[src/rtl/mux_seq_pkg.sv]
`default_nettype none
// +----------------------------------------------------------------------+
// | mux_seq_pkg : shared types and constants for mux_sel_sequencer        |
// | Rev 1.0                                                               |
// +----------------------------------------------------------------------+
package mux_seq_pkg;

   typedef enum logic [1:0] {
      IDLE   = 2'd0,
      SETTLE = 2'd1,
      HOLD   = 2'd2
   } state_t;

   localparam int NUM_CH  = 4;
   localparam int SEL_W   = 2;
   localparam int DWELL_W = 8;

   function automatic logic is_last_ch(input logic [SEL_W-1:0] ch);
      return ch == SEL_W'(NUM_CH - 1);
   endfunction

endpackage
`default_nettype wire

[src/rtl/dwell_timer.sv]
`default_nettype none
// +----------------------------------------------------------------------+
// | dwell_timer : clear/increment settle counter, terminal at DWELL-1     |
// | Rev 1.0                                                               |
// +----------------------------------------------------------------------+
module dwell_timer
   import mux_seq_pkg::*;
#(
   parameter int DWELL = 2
) (
   input  logic clk,
   input  logic rst,
   input  logic i_clr,
   input  logic i_en,
   output logic o_term
);

   localparam logic [DWELL_W-1:0] c_TERM = DWELL_W'(DWELL - 1);

   logic [DWELL_W-1:0] r_cnt;
   logic               w_term;

   assign w_term = (r_cnt == c_TERM);
   assign o_term = w_term;

   // Wraps to zero on its own at terminal so the next channel starts fresh.
   always_ff @(posedge clk or posedge rst) begin
      if (rst) begin
         r_cnt <= '0;
      end else if (i_clr || (i_en && w_term)) begin
         r_cnt <= '0;
      end else if (i_en) begin
         r_cnt <= r_cnt + 1'b1;
      end
   end

endmodule
`default_nettype wire

[src/rtl/mux_sel_sequencer.sv]
`default_nettype none
// +----------------------------------------------------------------------+
// | mux_sel_sequencer : scans a 4:1 mux select and assembles a 4-bit frame|
// | Rev 1.0                                                               |
// +----------------------------------------------------------------------+
module mux_sel_sequencer
   import mux_seq_pkg::*;
#(
   parameter int DWELL = 2
) (
   input  logic                clk,
   input  logic                rst,
   input  logic                start,
   input  logic                cont,
   input  logic                y_in,
   input  logic                out_ready,
   output logic                s1,
   output logic                s2,
   output logic [NUM_CH-1:0]   out_data,
   output logic                out_valid,
   output logic                busy
);

   state_t              r_state;
   logic [SEL_W-1:0]    r_ch;
   logic [NUM_CH-1:0]   r_shadow;
   logic [NUM_CH-1:0]   r_out_data;
   logic                r_out_valid;
   logic                r_busy;

   logic                w_term;
   logic                w_in_settle;
   logic [NUM_CH-1:0]   w_shadow_nxt;

   assign w_in_settle = (r_state == SETTLE);

   dwell_timer #(
      .DWELL (DWELL)
   ) u_dwell_timer (
      .clk    (clk),
      .rst    (rst),
      .i_clr  (!w_in_settle),
      .i_en   (w_in_settle),
      .o_term (w_term)
   );

   // Shadow including the sample taken this cycle, so the last channel
   // lands in out_data on the same edge it is captured.
   always_comb begin
      w_shadow_nxt       = r_shadow;
      w_shadow_nxt[r_ch] = y_in;
   end

   always_ff @(posedge clk or posedge rst) begin
      if (rst) begin
         r_state     <= IDLE;
         r_ch        <= '0;
         r_shadow    <= '0;
         r_out_data  <= '0;
         r_out_valid <= 1'b0;
         r_busy      <= 1'b0;
      end else begin
         case (r_state)
            IDLE: begin
               if (start) begin
                  r_state <= SETTLE;
                  r_ch    <= '0;
                  r_busy  <= 1'b1;
               end
            end

            SETTLE: begin
               if (w_term) begin
                  r_shadow <= w_shadow_nxt;
                  if (is_last_ch(r_ch)) begin
                     r_out_data  <= w_shadow_nxt;
                     r_out_valid <= 1'b1;
                     r_state     <= HOLD;
                  end else begin
                     r_ch <= r_ch + 1'b1;
                  end
               end
            end

            HOLD: begin
               if (out_ready) begin
                  r_out_valid <= 1'b0;
                  r_ch        <= '0;
                  if (cont) begin
                     r_state <= SETTLE;
                  end else begin
                     r_state <= IDLE;
                     r_busy  <= 1'b0;
                  end
               end
            end

            default: begin
               r_state     <= IDLE;
               r_ch        <= '0;
               r_out_valid <= 1'b0;
               r_busy      <= 1'b0;
            end
         endcase
      end
   end

   assign s1        = r_ch[1];
   assign s2        = r_ch[0];
   assign out_data  = r_out_data;
   assign out_valid = r_out_valid;
   assign busy      = r_busy;

endmodule
`default_nettype wire

[config.mk]
export PLATFORM = ihp-sg13g2
export DESIGN_NAME = mux_sel_sequencer
export DESIGN_NICKNAME = d
export VERILOG_FILES = /design/src/rtl/mux_seq_pkg.sv /design/src/rtl/dwell_timer.sv /design/src/rtl/mux_sel_sequencer.sv
export SDC_FILE = /design/constraint.sdc
export NUM_CORES = 1
export LEC_CHECK = 0
export BUFFER_PORTS_ARGS = -buffer_cell sg13g2_buf_2
export CAP_MARGIN = 20
export CORE_AREA = 20 20 83 86
export CTS_CLUSTER_DIAMETER = 150
export DETAILED_ROUTE_END_ITERATION = 8
export DIE_AREA = 0 0 103 106
export PLACE_DENSITY = 0.7
export SYNTH_ARGS = -nofsm -noshare
export SYNTH_HDL_FRONTEND = slang
export SYNTH_SLANG_ARGS = --single-unit
[constraint.sdc]
create_clock -name clk -period 0.93 [get_ports clk]
set_input_delay 0.186 -clock clk [delete_from_list [all_inputs] [get_ports clk]]
set_output_delay 0.186 -clock clk [all_outputs]
set_load 0.01 [all_outputs]
# Yosys cells after proc, flatten, opt, wreduce, memory -nomap -nowiden
# Cells that the tools add are included.
[word_totals] rom_bits=0 latchBits=0 n_memories=0 ramBits=0 regBits=22 elab_cells=59
[op_classes] shift=0 n_bitwise=2 muxes=24 n_addsub=2 n_eq_ne=10 div_mod_pow=0 n_lt_le_gt_ge=2 multipliers=0 reduce_logical=12
[ops] operator="2-to-1 mux 2 bit" n=8
[ops] operator="2-to-1 mux 8 bit" n=2
[ops] operator="AND reduction 4 bit" n=4
[ops] operator="inequality test 2 bit, second input constant" n=6
[ops] operator="case mux 2 bit (3 select lines)" n=2
[ops] operator="adder 8 x 1 -> 8 bit, second input constant" n=1
[ops] operator="== test 8 x 1 -> 1 bit, second input constant" n=1
[ops] operator="2-to-1 mux 1 bit" n=8
[ops] operator="case mux 1 bit (3 select lines)" n=2
[ops] operator="bitwise mux 4 bit" n=1
[ops] operator="== test 2 bit, second input constant" n=2
[ops] operator="< comparator 2 x 3 -> 1 bit, second input constant" n=1
[ops] operator="AND reduction 3 bit" n=1
[ops] operator="adder 2 x 1 -> 2 bit, second input constant" n=1
[ops] operator="demux 1 bit (select 2 bit)" n=1
[ops] operator="== test 2 x 1 -> 1 bit, second input constant" n=1
[ops] operator="greater-or-equal comparator 2 x 1 -> 1 bit, second input constant" n=1
[ops] operator="logical AND 1 bit" n=2
[ops] operator="zero test 2 bit" n=1
[ops] operator="inverter 1 bit" n=2
[ops] operator="AND reduction 2 bit" n=1
[ops] operator="nonzero test 2 bit" n=1
[ops] operator="zero test 1 bit" n=1
[ops] operator="logical OR 1 bit" n=1

# Depth between registers and ports, before layout
# Gate-level depths: netlist (run 1).
[depth] ltp_word=5 depth_mapped=5 ltp_nobuf=4

# By module
# From an unflattened synthesis (run 1), not the netlist that was laid out.
[hier_totals] cells_unflattened=97 area_unflattened_um2=1825.2
[by_module_without_submodules] mod="mux_sel_sequencer" instances=1 seq_area_each_um2=636.9 cells_per_inst=54 area_each_um2=1075.9
[by_module_without_submodules] mod="dwell_timer" instances=1 seq_area_each_um2=391.9 cells_per_inst=43 area_each_um2=749.3

# Worst setup path before layout (run 1)
# No wires, ideal clock.
[synth_timing] path_type="flip-flop to flip-flop" from="reg u_dwell_timer.r_cnt[0]" to="reg r_out_data[0], in the netlist out_data[0]" stages_incl_launch_ff=5 path_slack_ns=-0.101 period_less_slack_ns=1.031 arrival_ns=0.909 required_ns=0.808 path_buffers=0 cell_sequence="dfrbpq_1 > nor2b_2 > nand3_1 > nor3_2 > mux2_1"
[synth_via] elab_chain_len=2
[synth_lines] item="start, declared" line="dwell_timer.sv:20" source="logic [DWELL_W-1:0] r_cnt;"
[synth_lines] item="start signal, assigned" line="dwell_timer.sv:33" source="r_cnt <= r_cnt + 1'b1;"
[synth_lines] item="== test 8 x 1 -> 1 bit" line="dwell_timer.sv:23" source="assign w_term = (r_cnt == c_TERM);"
[synth_lines] item="AND reduction 3 bit (no source line)"
[synth_lines] item="end signal, assigned" line="mux_sel_sequencer.sv:76" source="r_out_data <= w_shadow_nxt;"
[synth_lines] item="end, declared" line="mux_sel_sequencer.sv:27" source="logic [NUM_CH-1:0] r_out_data;"
# Every way passes these cells.
# A chain may end at the register's enable or synchronous reset.

# Final worst setup path (run 1)
[layout_timing] from="reg u_dwell_timer.r_cnt[6]" to="reg r_shadow[2]"
[layout_via] elab_chain_len=2
[layout_lines] item="== test 8 x 1 -> 1 bit" line="dwell_timer.sv:23"
[layout_lines] item="AND reduction 2 bit (no source line)"
[layout_lines] item="end signal, assigned" line="mux_sel_sequencer.sv:74" source="r_shadow <= w_shadow_nxt;"
[layout_lines] item="end, declared" line="mux_sel_sequencer.sv:26" source="logic [NUM_CH-1:0] r_shadow;"
# Every way passes these cells.

==> out/results.txt, run 1 <==
The flow ran to the end, but the final reports show violations. The final reports fail on setup timing. Counting every net in the synthesized netlist gives 95. In this run the standard cell core region covers 0.00377 mm². TritonCTS built the clock tree.

The logs give 0.00178 mm² for the netlist area before placement and 805 for the via count of the first global-routing pass. The number of well taps was 0. For the worst setup path, the data required time is 1010 ps. For the placed standard-cell area, the log shows 0.00210 mm². The transition time of the tightest slew-check pin was 210 ps. The width of the die was 103 µm. The worst path needs 1030 ps of the cycle, external delays included.

The tools report the number of instances in the synthesized netlist as 89. The run gives 0 as the number of antenna violations at the first check in global routing. The most common cell after layout, fill and taps aside is sg13g2_buf_2.

The worst path arrival time was 1110 ps. The filler cells instantiated in the layout total 194. Clock tree synthesis inserted a total of 5 buffers. The initial detailed-routing violation count was 57; the count of TritonRoute iterations in the first routing pass was 4. Worst setup slack after placement: -83.9 ps. Input and output buffers added on the ports amount to 13.

The number of antenna diodes in the final layout is 0. STA classifies the critical path startpoint as a flop. Setup repair after global routing could not meet its margin everywhere.

In this run, synthesis produced a sequential element count of 21. After legalization and detailed placement, the total HPWL measured 2260 µm. The yosys synthesis warning count came out at 1. CTS placed an instance of sg13g2_buf_2 at the clock tree root. Timing would allow up to 0.974 GHz. For the maximum number of pins on one net before global-route repair, the log shows 9.

For the number of max-fanout violations in the final report, the log shows 0. STA classifies the critical path endpoint as a flop. The mean post-synth cell area is 20.0 µm², and the count of H-tree levels built during CTS is 2.

For this run, design rule violations remaining after detail routing come to 0. Final worst-path setup slack: -97.0 ps. The multiplexer area fraction after synthesis was 0.0714; the area growth from synthesis to layout was 24.3%. Setup violations remaining at the end of the flow were counted as 13.

The share of the synthesized area in compound gates (AO/OA/AOI/OAI) came out at 0.0550. The routed design uses 1190 µm of Metal3 wire. The layout cell share with drive strength beyond 1 came out at 0.277. The tools report the final cell utilization of the core as 0.586.

By area, the combinational part of the netlist is dominated by simple AND/OR/NAND/NOR gates. The die height is 106 µm. Total global-route track usage: 0.0434. The boundary pin count came out at 14. In this run the worst hold path is classified as in2reg. Final number of hold-violating endpoints: 0. The simple-gate share of the synthesized area is 0.221, and the initial cell density of the core is 0.472. Overflow left after global routing: 0. The post-route cell area was 0.00221 mm²; the wire length of the first global-routing pass was 4930 µm.

The max-slew violation count is 0, and the final critical-path share of the clock period is 1.10. The floorplan has 16 rows. Leaving out fill and tap cells, the most frequent cells in the layout are sg13g2_buf_2 (24), sg13g2_buf_1 (20), sg13g2_dfrbpq_1 (17). The congestion estimate from routability-driven global placement came to 0.463.

For the max-capacitance violation count, the log shows 0. The fraction of synthesized cell area in xor and xnor cells was 0.0571; the share of synthesized area occupied by flip-flops and latches was 0.578. The post-route antenna net violation count was 0. Across all layers, the routed design uses 796 vias. Across all hold checks on the routed design, the worst slack comes to 180 ps. Across the VDD grid, the largest voltage drop is 0.00857 V. The tools report the die area as 0.0109 mm². In the final design database the tool counted 142 nets. The worst clock skew was 7.63 ps.

Dividing total power by cell area gives a power density of 1450 mW/mm². The Metal2 layer wirelength in the final routing is 1730 µm, and the number of unique standard cell types used by synthesis is 26. The routed design uses 139 µm of Metal4 wire. The max-slew headroom at the worst pin was 0.916; the post-detailed-route wirelength per cell was 22.3 µm.

The later pin in the worst-skew pair is clocked with a latency of 190 ps. Top fanout value on the critical path: 3. The wire length reported by the detailed router is 3060 µm, and the CTS sink count is 21. The longest clock path from root to sink contains 2 buffers. For this design the static power due to leakage is 112 nW.

The type of the worst setup path was reg2reg. In the routed layout, each cell is associated on average with a via count of 5.81. The number of hold buffers added after CTS was 0. After clock tree synthesis, the clock-pin slew on the worst setup and hold paths is 70 ps.
==> power by group <==
| part | total, mW | internal, mW | switching [mW] |
|---|---|---|---|
| registers | 1.84 | 1.70 | 0.133 |
| clock network | 0.308 | 0.117 | 0.191 |
| logic | 1.07 | 0.541 | 0.533 |
| total | 3.22 | 2.36 | 0.857 |
==> what timing repair did <==
action                     in CTS  in global routing
gates resized for setup         4                  3
setup buffers                   4                  0
pin swaps                       3                  1
setup endpoints to repair      15                 16
==> stage by stage <==
step                setup TNS, ps  power, mW  instances
floorplan                    -285       2.46         89
global placement             -348       2.85        125
detailed placement           -720       2.89        125
finish                       -700       3.22        137
CTS                          -540       3.23        137
global route                -1620       3.40        137
==> worst paths after layout <==
| check | to | from | depth (start not counted) | slack [ps] |
|---|---|---|---|---|
| hold / removal | r_state[0]$_DFFE_PP0P_ | cont | 3 | 180 |
| max in group asynchronous | out_data[1]$_DFFE_PP0P_ | rst | 3 | 440 |
| hold reg to reg | out_data[0]$_DFFE_PP0P_ | out_data[0]$_DFFE_PP0P_ | 1 | 320 |
| min in group asynchronous | out_data[2]$_DFFE_PP0P_ | rst | 2 | 370 |
| setup / recovery | r_shadow[2]$_DFFE_PP0P_ | u_dwell_timer.r_cnt[6]$_DFF_PP0_ | 5 | -100 |
| setup reg to reg | r_shadow[2]$_DFFE_PP0P_ | u_dwell_timer.r_cnt[6]$_DFF_PP0_ | 5 | -100 |
==> cells by family after synthesis <==
| group | count (synthesis) |
|---|---|
| compound gates | 9 |
| xor+xnor | 7 |
| buf+inv | 5 |
| flops | 21 |
| mux | 7 |
| simple gates | 40 |
==> sequential cells by signal, summed over array words and instances, names as in the netlist <==
name and count:
out_data 4, out_valid 1, u_dwell_timer.r_cnt 8, busy 1, r_shadow 3, r_ch 2, r_state 2
==> Yosys cell counts (all sizes together) <==
library cell | count | area, µm²
and4 | 1 | 14.5
nand3 | 7 | 63.5
nand2 | 6 | 43.5
xnor2 | 2 | 29.0
a21o | 2 | 25.4
and3 | 1 | 12.7
mux2 | 7 | 127
buf | 1 | 9.07
a21oi | 1 | 9.07
nand3b | 1 | 12.7
dfrbpq | 21 | 1030
xor2 | 5 | 72.6
nor3 | 2 | 25.4
nor2 | 11 | 83.5
inv | 4 | 21.8
nand2b | 4 | 41.7
a22oi | 2 | 21.7
nor2b | 3 | 30.8
a221oi | 1 | 14.5
nor4 | 2 | 43.5
nand4 | 2 | 21.8
o21ai | 3 | 27.2
==> critical path: stages (launching register included) <==
cell             delay, ps
sg13g2_dfrbpq_2        200
sg13g2_nor4_2          150
sg13g2_buf_2           120
sg13g2_nand3_1         120
sg13g2_nor4_2          140
sg13g2_mux2_1          190
==> routing by layer <==
layer,track usage,part of all wire,vias up
Metal1,-,-,421
Metal2,0.123,0.56,357
Metal3,0.0586,0.39,18
Metal4,0.00230,0.045,0
Metal5,0,0,-
==> final cells by class <==
type / instances / area [µm²] / area share
inverter: 4 / 21.8 / 0.00984
timing repair buffer: 41 / 365 / 0.165
clock inverter: 3 / 16.3 / 0.00738
multi-input combinational: 63 / 728 / 0.329
clock buffer: 5 / 45.4 / 0.0205
sequential: 21 / 1040 / 0.468
Note: power is estimated with default switching activity, not from simulation.
==> run 2, diff against run 1 <==
Settings changed: CELL_PAD_IN_SITES_DETAIL_PLACEMENT set to 1, CELL_PAD_IN_SITES_GLOBAL_PLACEMENT set to 2, CORE_AREA 20 20 83 86 to unset, CORE_UTILIZATION set to 35, DIE_AREA 0 0 103 106 to unset, PLACE_DENSITY 0.7 to 0.78.
==> out/results.txt, run 2 (synthesized netlist as in run 1, its figures left out) <==
The total negative slack for setup checks came out at -414 ps. The total global-route track usage was 0.0418; the initial detailed-routing violation count was 27. By startpoint and endpoint, the worst setup path is classified as reg2reg. The hold path depth was 3. Dividing the detail-routed wire length by the instance count gives 22.9 µm.

Summing all non-filler instances in the final layout gives an area of 0.00229 mm². The number of remaining DRC errors was 0. The die covers 0.0113 mm². For the CTS sink count, the log shows 21. Routability-driven placement finished with a final weighted congestion of 0.451. The final layout net count is 144. The worst register-to-register path ends at r_shadow[2]$_DFFE_PP0P_. The tools report the beginning of the worst hold path as cont.

The final worst-path setup slack was -53.6 ps. Cell repeated most along the worst path: sg13g2_nor4_2. At the pin with the least slew margin, the transition time is 199 ps. Clock input transition at the sequential cells of the worst setup and hold paths: 40 ps.

The total setup violations reported at the end of the flow is 12, and the count of H-tree levels built during CTS is 2. The area growth from synthesis to layout is 28.8%. The checks that failed: setup timing. For this block, wires on Metal2 add up to 1940 µm. The width of the die works out to 106 µm. The run finished, with violations left.

For the final number of hold-violating endpoints, the log shows 0. The design received a total of 0 well taps at floorplan. The wire length reported by the detailed router was 3180 µm; the worst setup slack after placement was -64.5 ps.

The die is 106 µm tall. The tools report the sink of the worst hold path as r_state[0]$_DFFE_PP0P_. For this run, the detailed router's first-pass iteration total came to 2. The first global-routing pass estimated 4910 µm of wire. The tree is rooted in a sg13g2_buf_4. The worst setup path is launched from a flop. The via-per-instance ratio is 5.48, and the layout cell share with drive strength beyond 1 is 0.331.

Walking the worst path, the cells encountered are nor4_2, buf_2, nand3_1, nor4_2, mux2_1. The number of flip-flops under the largest register name works out to 8. Setup repair after global routing could not meet its margin everywhere. The number of buffers inserted by port buffering came out at 13. Entering global routing, the biggest net connects 8 pins.

Once placement finished, the instance area stood at 0.00212 mm². Once detailed placement completed, the half-perimeter wirelength came to 2470 µm. The via count of the first global-routing pass was 820; the top fanout value on the critical path was 3. Startpoint of the worst-slack reg-to-reg timing path: u_dwell_timer.r_cnt[6]$_DFF_PP0_. The path class of the tightest hold or removal check is in2reg.

The tools report the critical path capture point type as a flop. The library cells used most frequently in the layout, excluding fill and tap cells, are sg13g2_buf_2 (20), sg13g2_buf_1 (20), sg13g2_dfrbpq_1 (17). The boundary pin count was 14. The number of antenna violations at the first check in global routing is 0. The routed design uses 1230 µm of Metal3 wire.

The run gives 1.53 ps as the worst clock skew. At the worst endpoint, the arrival time is 1060 ps. For flop-to-flop paths, the worst setup slack is -50 ps. The final critical-path share of the clock period was 1.06. Largest stage delay on the critical path: 190 ps. The run gives 0.368 as the initial cell density of the core. Static timing analysis puts the maximum clock frequency at 1.02 GHz. In this run the core area contains 18 standard-cell rows. In this run the deepest clock path goes through 2 buffers. The number of antenna diodes was 0; the cell area power density was 1490 mW/mm². The required time of the critical path was 1010 ps. The routed layout has 762 vias. The slowest stage of the critical path is the sg13g2_dfrbpq_2 cell. Ranked by flip-flop count, first place goes to u_dwell_timer.r_cnt.

In this run, CTS created clock tree buffers numbering 5. Max-capacitance violation count: 0. The worst ir drop on vdd is 0.0124 V, and the total leakage power is 158 nW. The worst reg-to-reg path cell count was 5; the placeable core region was 0.00483 mm². The total overflow left after global routing is 0. The tools report the number of max-fanout violations in the final report as 0. The routed length on Metal4 is 7 µm.

Subtracting the final worst setup slack from the clock period gives 984 ps. For the max-slew headroom at the worst pin, the log shows 0.921. For the clock network latency to the later pin of the worst-skew pair, the log shows 190 ps. Once detail routing completed, the nets flagged for antenna violations numbered 0. The run gives 0 as the max-slew violation count. TritonCTS built the clock tree.
## run 2: changes by cell type in the layout (fill, tap and decap cells not counted)
cell / delta
sg13g2_buf_4: +5
sg13g2_buf_2: -4
sg13g2_nor2_1: -4
sg13g2_nand2_2: +2
sg13g2_nor2_2: +4
sg13g2_nand2_1: -2
sg13g2_buf_8: +1
## run 2: what timing repair did
| item | in CTS | in global routing |
|---|---|---|
| resized for setup | 4 | 11 |
| pin swaps | 4 | 9 |
| hold endpoints to repair | 0 | 0 |
| setup buffers | 2 | 4 |
| endpoints found under the setup margin | 15 | 16 |
| hold buffers | 0 | 0 |
| gates cloned | 0 | 0 |
## run 2: area by class of cell
class	count	area [µm²]
fillers	336	2540
flip-flops and latches	21	1040
multi-input cells	63	749
repair buffers	43	397
clock buffers	5	72.6
inverters	4	21.8
clock inverters	3	16.3
## run 2: critical path: cells and delay by family, from the launching register on
kind                   cells  cell delay (ps)
and+or+nand+nor            3              380
muxes                      1              180
buffers and inverters      1              120
DFF                        1              190
## run 2: routing by layer
layer	global-route usage	vias to the layer above	part of all wire
Metal1	-	426	-
Metal2	0.112	332	0.61
Metal3	0.0610	4	0.39
Metal4	0	0	0.0022
Metal5	0	-	0
## run 2: how the worst max path moves through the flow
| stage | end | depth (start not counted) | startpoint | slack, ps |
|---|---|---|---|---|
| floorplan | out_data[0]$_DFFE_PP0P_ | 4 | u_dwell_timer.r_cnt[0]$_DFF_PP0_ | -60 |
| global placement | r_shadow[1]$_DFFE_PP0P_ | 5 | u_dwell_timer.r_cnt[7]$_DFF_PP0_ | -50 |
| detailed placement | r_shadow[0]$_DFFE_PP0P_ | 5 | u_dwell_timer.r_cnt[6]$_DFF_PP0_ | -60 |
| CTS | r_shadow[2]$_DFFE_PP0P_ | 5 | u_dwell_timer.r_cnt[6]$_DFF_PP0_ | -70 |
| global route | r_shadow[2]$_DFFE_PP0P_ | 5 | u_dwell_timer.r_cnt[7]$_DFF_PP0_ | -140 |
| finish | r_shadow[2]$_DFFE_PP0P_ | 5 | u_dwell_timer.r_cnt[6]$_DFF_PP0_ | -50 |
## run 2: stage by stage
| step | hold WS [ps] | utilization | cells | power (mW) |
|---|---|---|---|---|
| floorplan | 265 | - | 89 | 2.46 |
| global route | 189 | 0.474 | 139 | 3.63 |
| CTS | 187 | 0.461 | 136 | 3.35 |
| global placement | 298 | 0.438 | 126 | 2.85 |
| detailed placement | 306 | 0.438 | 126 | 2.90 |
| finish | 194 | 0.474 | 139 | 3.42 |
## run 2: where the power goes
part | internal, mW | switching [mW] | total, mW
sequential | 1.71 | 0.132 | 1.84
combinational | 0.599 | 0.571 | 1.17
clock | 0.207 | 0.199 | 0.407
==> run 3, diff against run 2 <==
Settings changed: PLACE_DENSITY 0.78 to 0.84.
==> out/results.txt, run 3 (synthesized netlist as in run 1, its figures left out) <==
After the first detailed-routing iteration, the DRC count stood at 33. In this run the worst path has a maximum fanout of 3. Summed over all cells, the static leakage comes to 158 nW. For the worst ir drop on vdd, the log shows 0.0189 V. Summed over all layers, the global routing overflow is 0. On the final layout, the worst clock skew is 6.76 ps. For hold timing, the worst endpoint is r_state[0]$_DFFE_PP0P_.

Detailed routing placed a total of 1280 µm of wire on Metal3. The beginning of the worst hold path was cont. The checks that failed: setup timing. After floorplanning, the core was sized to cover 0.00483 mm².

The worst register-to-register path ends at r_ch[0]$_DFFE_PP0P_. 0 antenna diodes ended up in the layout. For the final cell utilization of the core, the log shows 0.474. Cell repeated most along the worst path: sg13g2_buf_2.

For the wire length of the first global-routing pass, the log shows 4950 µm. Summing all placed instances gives a cell area of 0.00210 mm². The via count of the first global-routing pass was 838; the routability congestion estimate was 0.448.

The final worst-path setup slack came out at -91.5 ps. The register with the most flip-flops in the layout has 8 of them. After floorplanning, the core was divided into 18 placement rows. Register containing the most flip-flops in the final layout: u_dwell_timer.r_cnt. The clock input transition at the sequential cells of the worst setup and hold paths came out at 50 ps. The worst hold path belongs to the class in2reg. The cell at the slowest stage of the critical path is sg13g2_dfrbpq_2. For the finished layout, the period the worst path requires is 1020 ps. STA classifies the critical path endpoint as a flop. The tools report the count of H-tree levels built during CTS as 2.

The clock network latency to the later pin of the worst-skew pair was 190 ps. For the worst flop-to-flop path, the logic depth is 6. The final critical-path share of the clock period is 1.10. The routed layout has 758 vias. The logs give 0 for the number of antenna violations at the first check in global routing and 0.0420 for the total global-route track usage. Among cell families on the critical path, the largest total delay comes from simple AND/OR/NAND/NOR gates. Tap insertion was completed with 0 tapcells. The worst setup path is launched from a flop. Across the run, the number of max-cap violations was 0. The max-slew violation count is 0, and the width of the die is 106 µm.

Data on the critical path arrives at its endpoint at 1080 ps. The logs give 0 for the post-route antenna net violation count and 4 for the count of TritonRoute iterations in the first routing pass. In the layout the commonest cells are sg13g2_dfrbpq_1 (17), sg13g2_buf_2 (17), sg13g2_buf_1 (17). Setup repair after global routing could not meet its margin everywhere. The post-route cell area is 0.00229 mm², and the largest stage delay on the critical path is 190 ps. TritonCTS built the clock tree.

The maximum number of pins on one net before global-route repair came out at 9. The startpoint of the worst-slack reg-to-reg timing path is u_dwell_timer.r_cnt[7]$_DFF_PP0_. Derived from the worst setup path, the maximum achievable clock frequency is 0.979 GHz. The tree built by TritonCTS fans out to 21 sinks.

Together, buffers and inverters on the worst path number 2. The clock passes through at most 2 buffers. Using the TritonRoute via totals, the vias-per-cell ratio works out to 5.61.

The die area is 0.0113 mm², and the boundary pin count is 14. The tools report the max-slew headroom at the worst pin as 0.911. The post-detailed-route wirelength per cell was 23.4 µm. In this run the clock root is driven by a sg13g2_buf_4. Once detailed placement completed, the half-perimeter wirelength came to 2470 µm. The final number of hold-violating endpoints is 0, and the total setup violations reported at the end of the flow is 15.

For the wire length reported by the detailed router, the log shows 3160 µm. The run finished, with violations left. The final layout net count was 140. Traced cell by cell, the critical path runs through nor4_2, buf_2, nand3_1, buf_2, nand2b_1, a22oi_1. The layout cell share with drive strength beyond 1 came out at 0.333. The transition time of the tightest slew-check pin was 223 ps; the number of remaining DRC errors was 0.

The number of cells on the critical path is 6, and the die height is 106 µm. Hold path depth: 3. For the slack of the worst reg-to-reg path, the log shows -90 ps. For this design the ratio of total power to cell area is 1500 mW/mm².

The tools report the initial cell density of the core as 0.368. The logs give 0 for the number of max-fanout violations in the final report and 5 for the number of buffers added by the clock tree synthesis step. Port buffering added 13 buffers. In the final routing, the length of wire on Metal2 measures 1870 µm. The area growth from synthesis to layout is 28.6%. Summed over all nets, wire length on Metal4 after detailed routing comes to 10 µm. The type of the worst setup path is reg2reg. At the worst endpoint, the required time is 990 ps.
-- run 3: cell type report --
| type | count | area [µm²] |
|---|---|---|
| Inverter | 4 | 21.8 |
| Timing Repair Buffer | 39 | 396 |
| Multi-Input combinational cell | 63 | 748 |
| Clock buffer | 5 | 72.6 |
| Fill cell | 335 | 2540 |
| Sequential cell | 21 | 1040 |
| Clock inverter | 3 | 16.3 |
-- run 3: where the power goes --
part | internal (mW) | total [mW] | switching, mW
clock | 0.208 | 0.415 | 0.207
sequential | 1.71 | 1.84 | 0.132
combinational | 0.609 | 1.17 | 0.562
total | 2.53 | 3.43 | 0.901
-- run 3: worst register-to-register path: stages (launching register included) --
cell and delay [ps]:
sg13g2_dfrbpq_2 190, sg13g2_nor4_2 150, sg13g2_buf_2 120, sg13g2_nand3_1 120, sg13g2_buf_2 130, sg13g2_nand2b_1 90
sg13g2_a22oi_1 90
-- run 3: routing by layer --
metal / part of all wire / track usage / up-vias
Metal5: 0 / 0 / -
Metal4: 0.0032 / 0 / 0
Metal1: - / - / 419
Metal3: 0.41 / 0.0633 / 4
Metal2: 0.59 / 0.110 / 335
-- run 3: worst max-delay path by stage --
stage                                           from                      end  slack (ps)
CTS                 u_dwell_timer.r_cnt[4]$_DFF_PP0_  r_shadow[0]$_DFFE_PP0P_         -70
floorplan           u_dwell_timer.r_cnt[0]$_DFF_PP0_  out_data[0]$_DFFE_PP0P_         -60
global route        u_dwell_timer.r_cnt[7]$_DFF_PP0_  r_shadow[2]$_DFFE_PP0P_        -170
global placement    u_dwell_timer.r_cnt[7]$_DFF_PP0_  r_shadow[1]$_DFFE_PP0P_         -60
finish              u_dwell_timer.r_cnt[7]$_DFF_PP0_      r_ch[0]$_DFFE_PP0P_         -90
detailed placement  u_dwell_timer.r_cnt[6]$_DFF_PP0_  r_shadow[0]$_DFFE_PP0P_         -80
-- run 3: repair_timing --
action	CTS	global route
hold endpoints to repair	0	0
endpoints found under the setup margin	15	16
setup buffers	2	2
cloned	0	0
hold buffers	0	0
resized for setup	4	10
pin swaps	6	10
-- run 3: per-stage QoR --
step	hold WS (ps)	setup TNS [ps]	setup slack (ps)	cells	total power, mW
after global placement	300	-407	-57.5	124	2.85
final	183	-533	-91.5	135	3.43
after floorplan	265	-285	-64.5	89	2.46
after CTS	181	-543	-71.1	134	3.37
after detailed placement	309	-887	-77.5	124	2.91
after global routing	181	-1610	-169	135	3.63
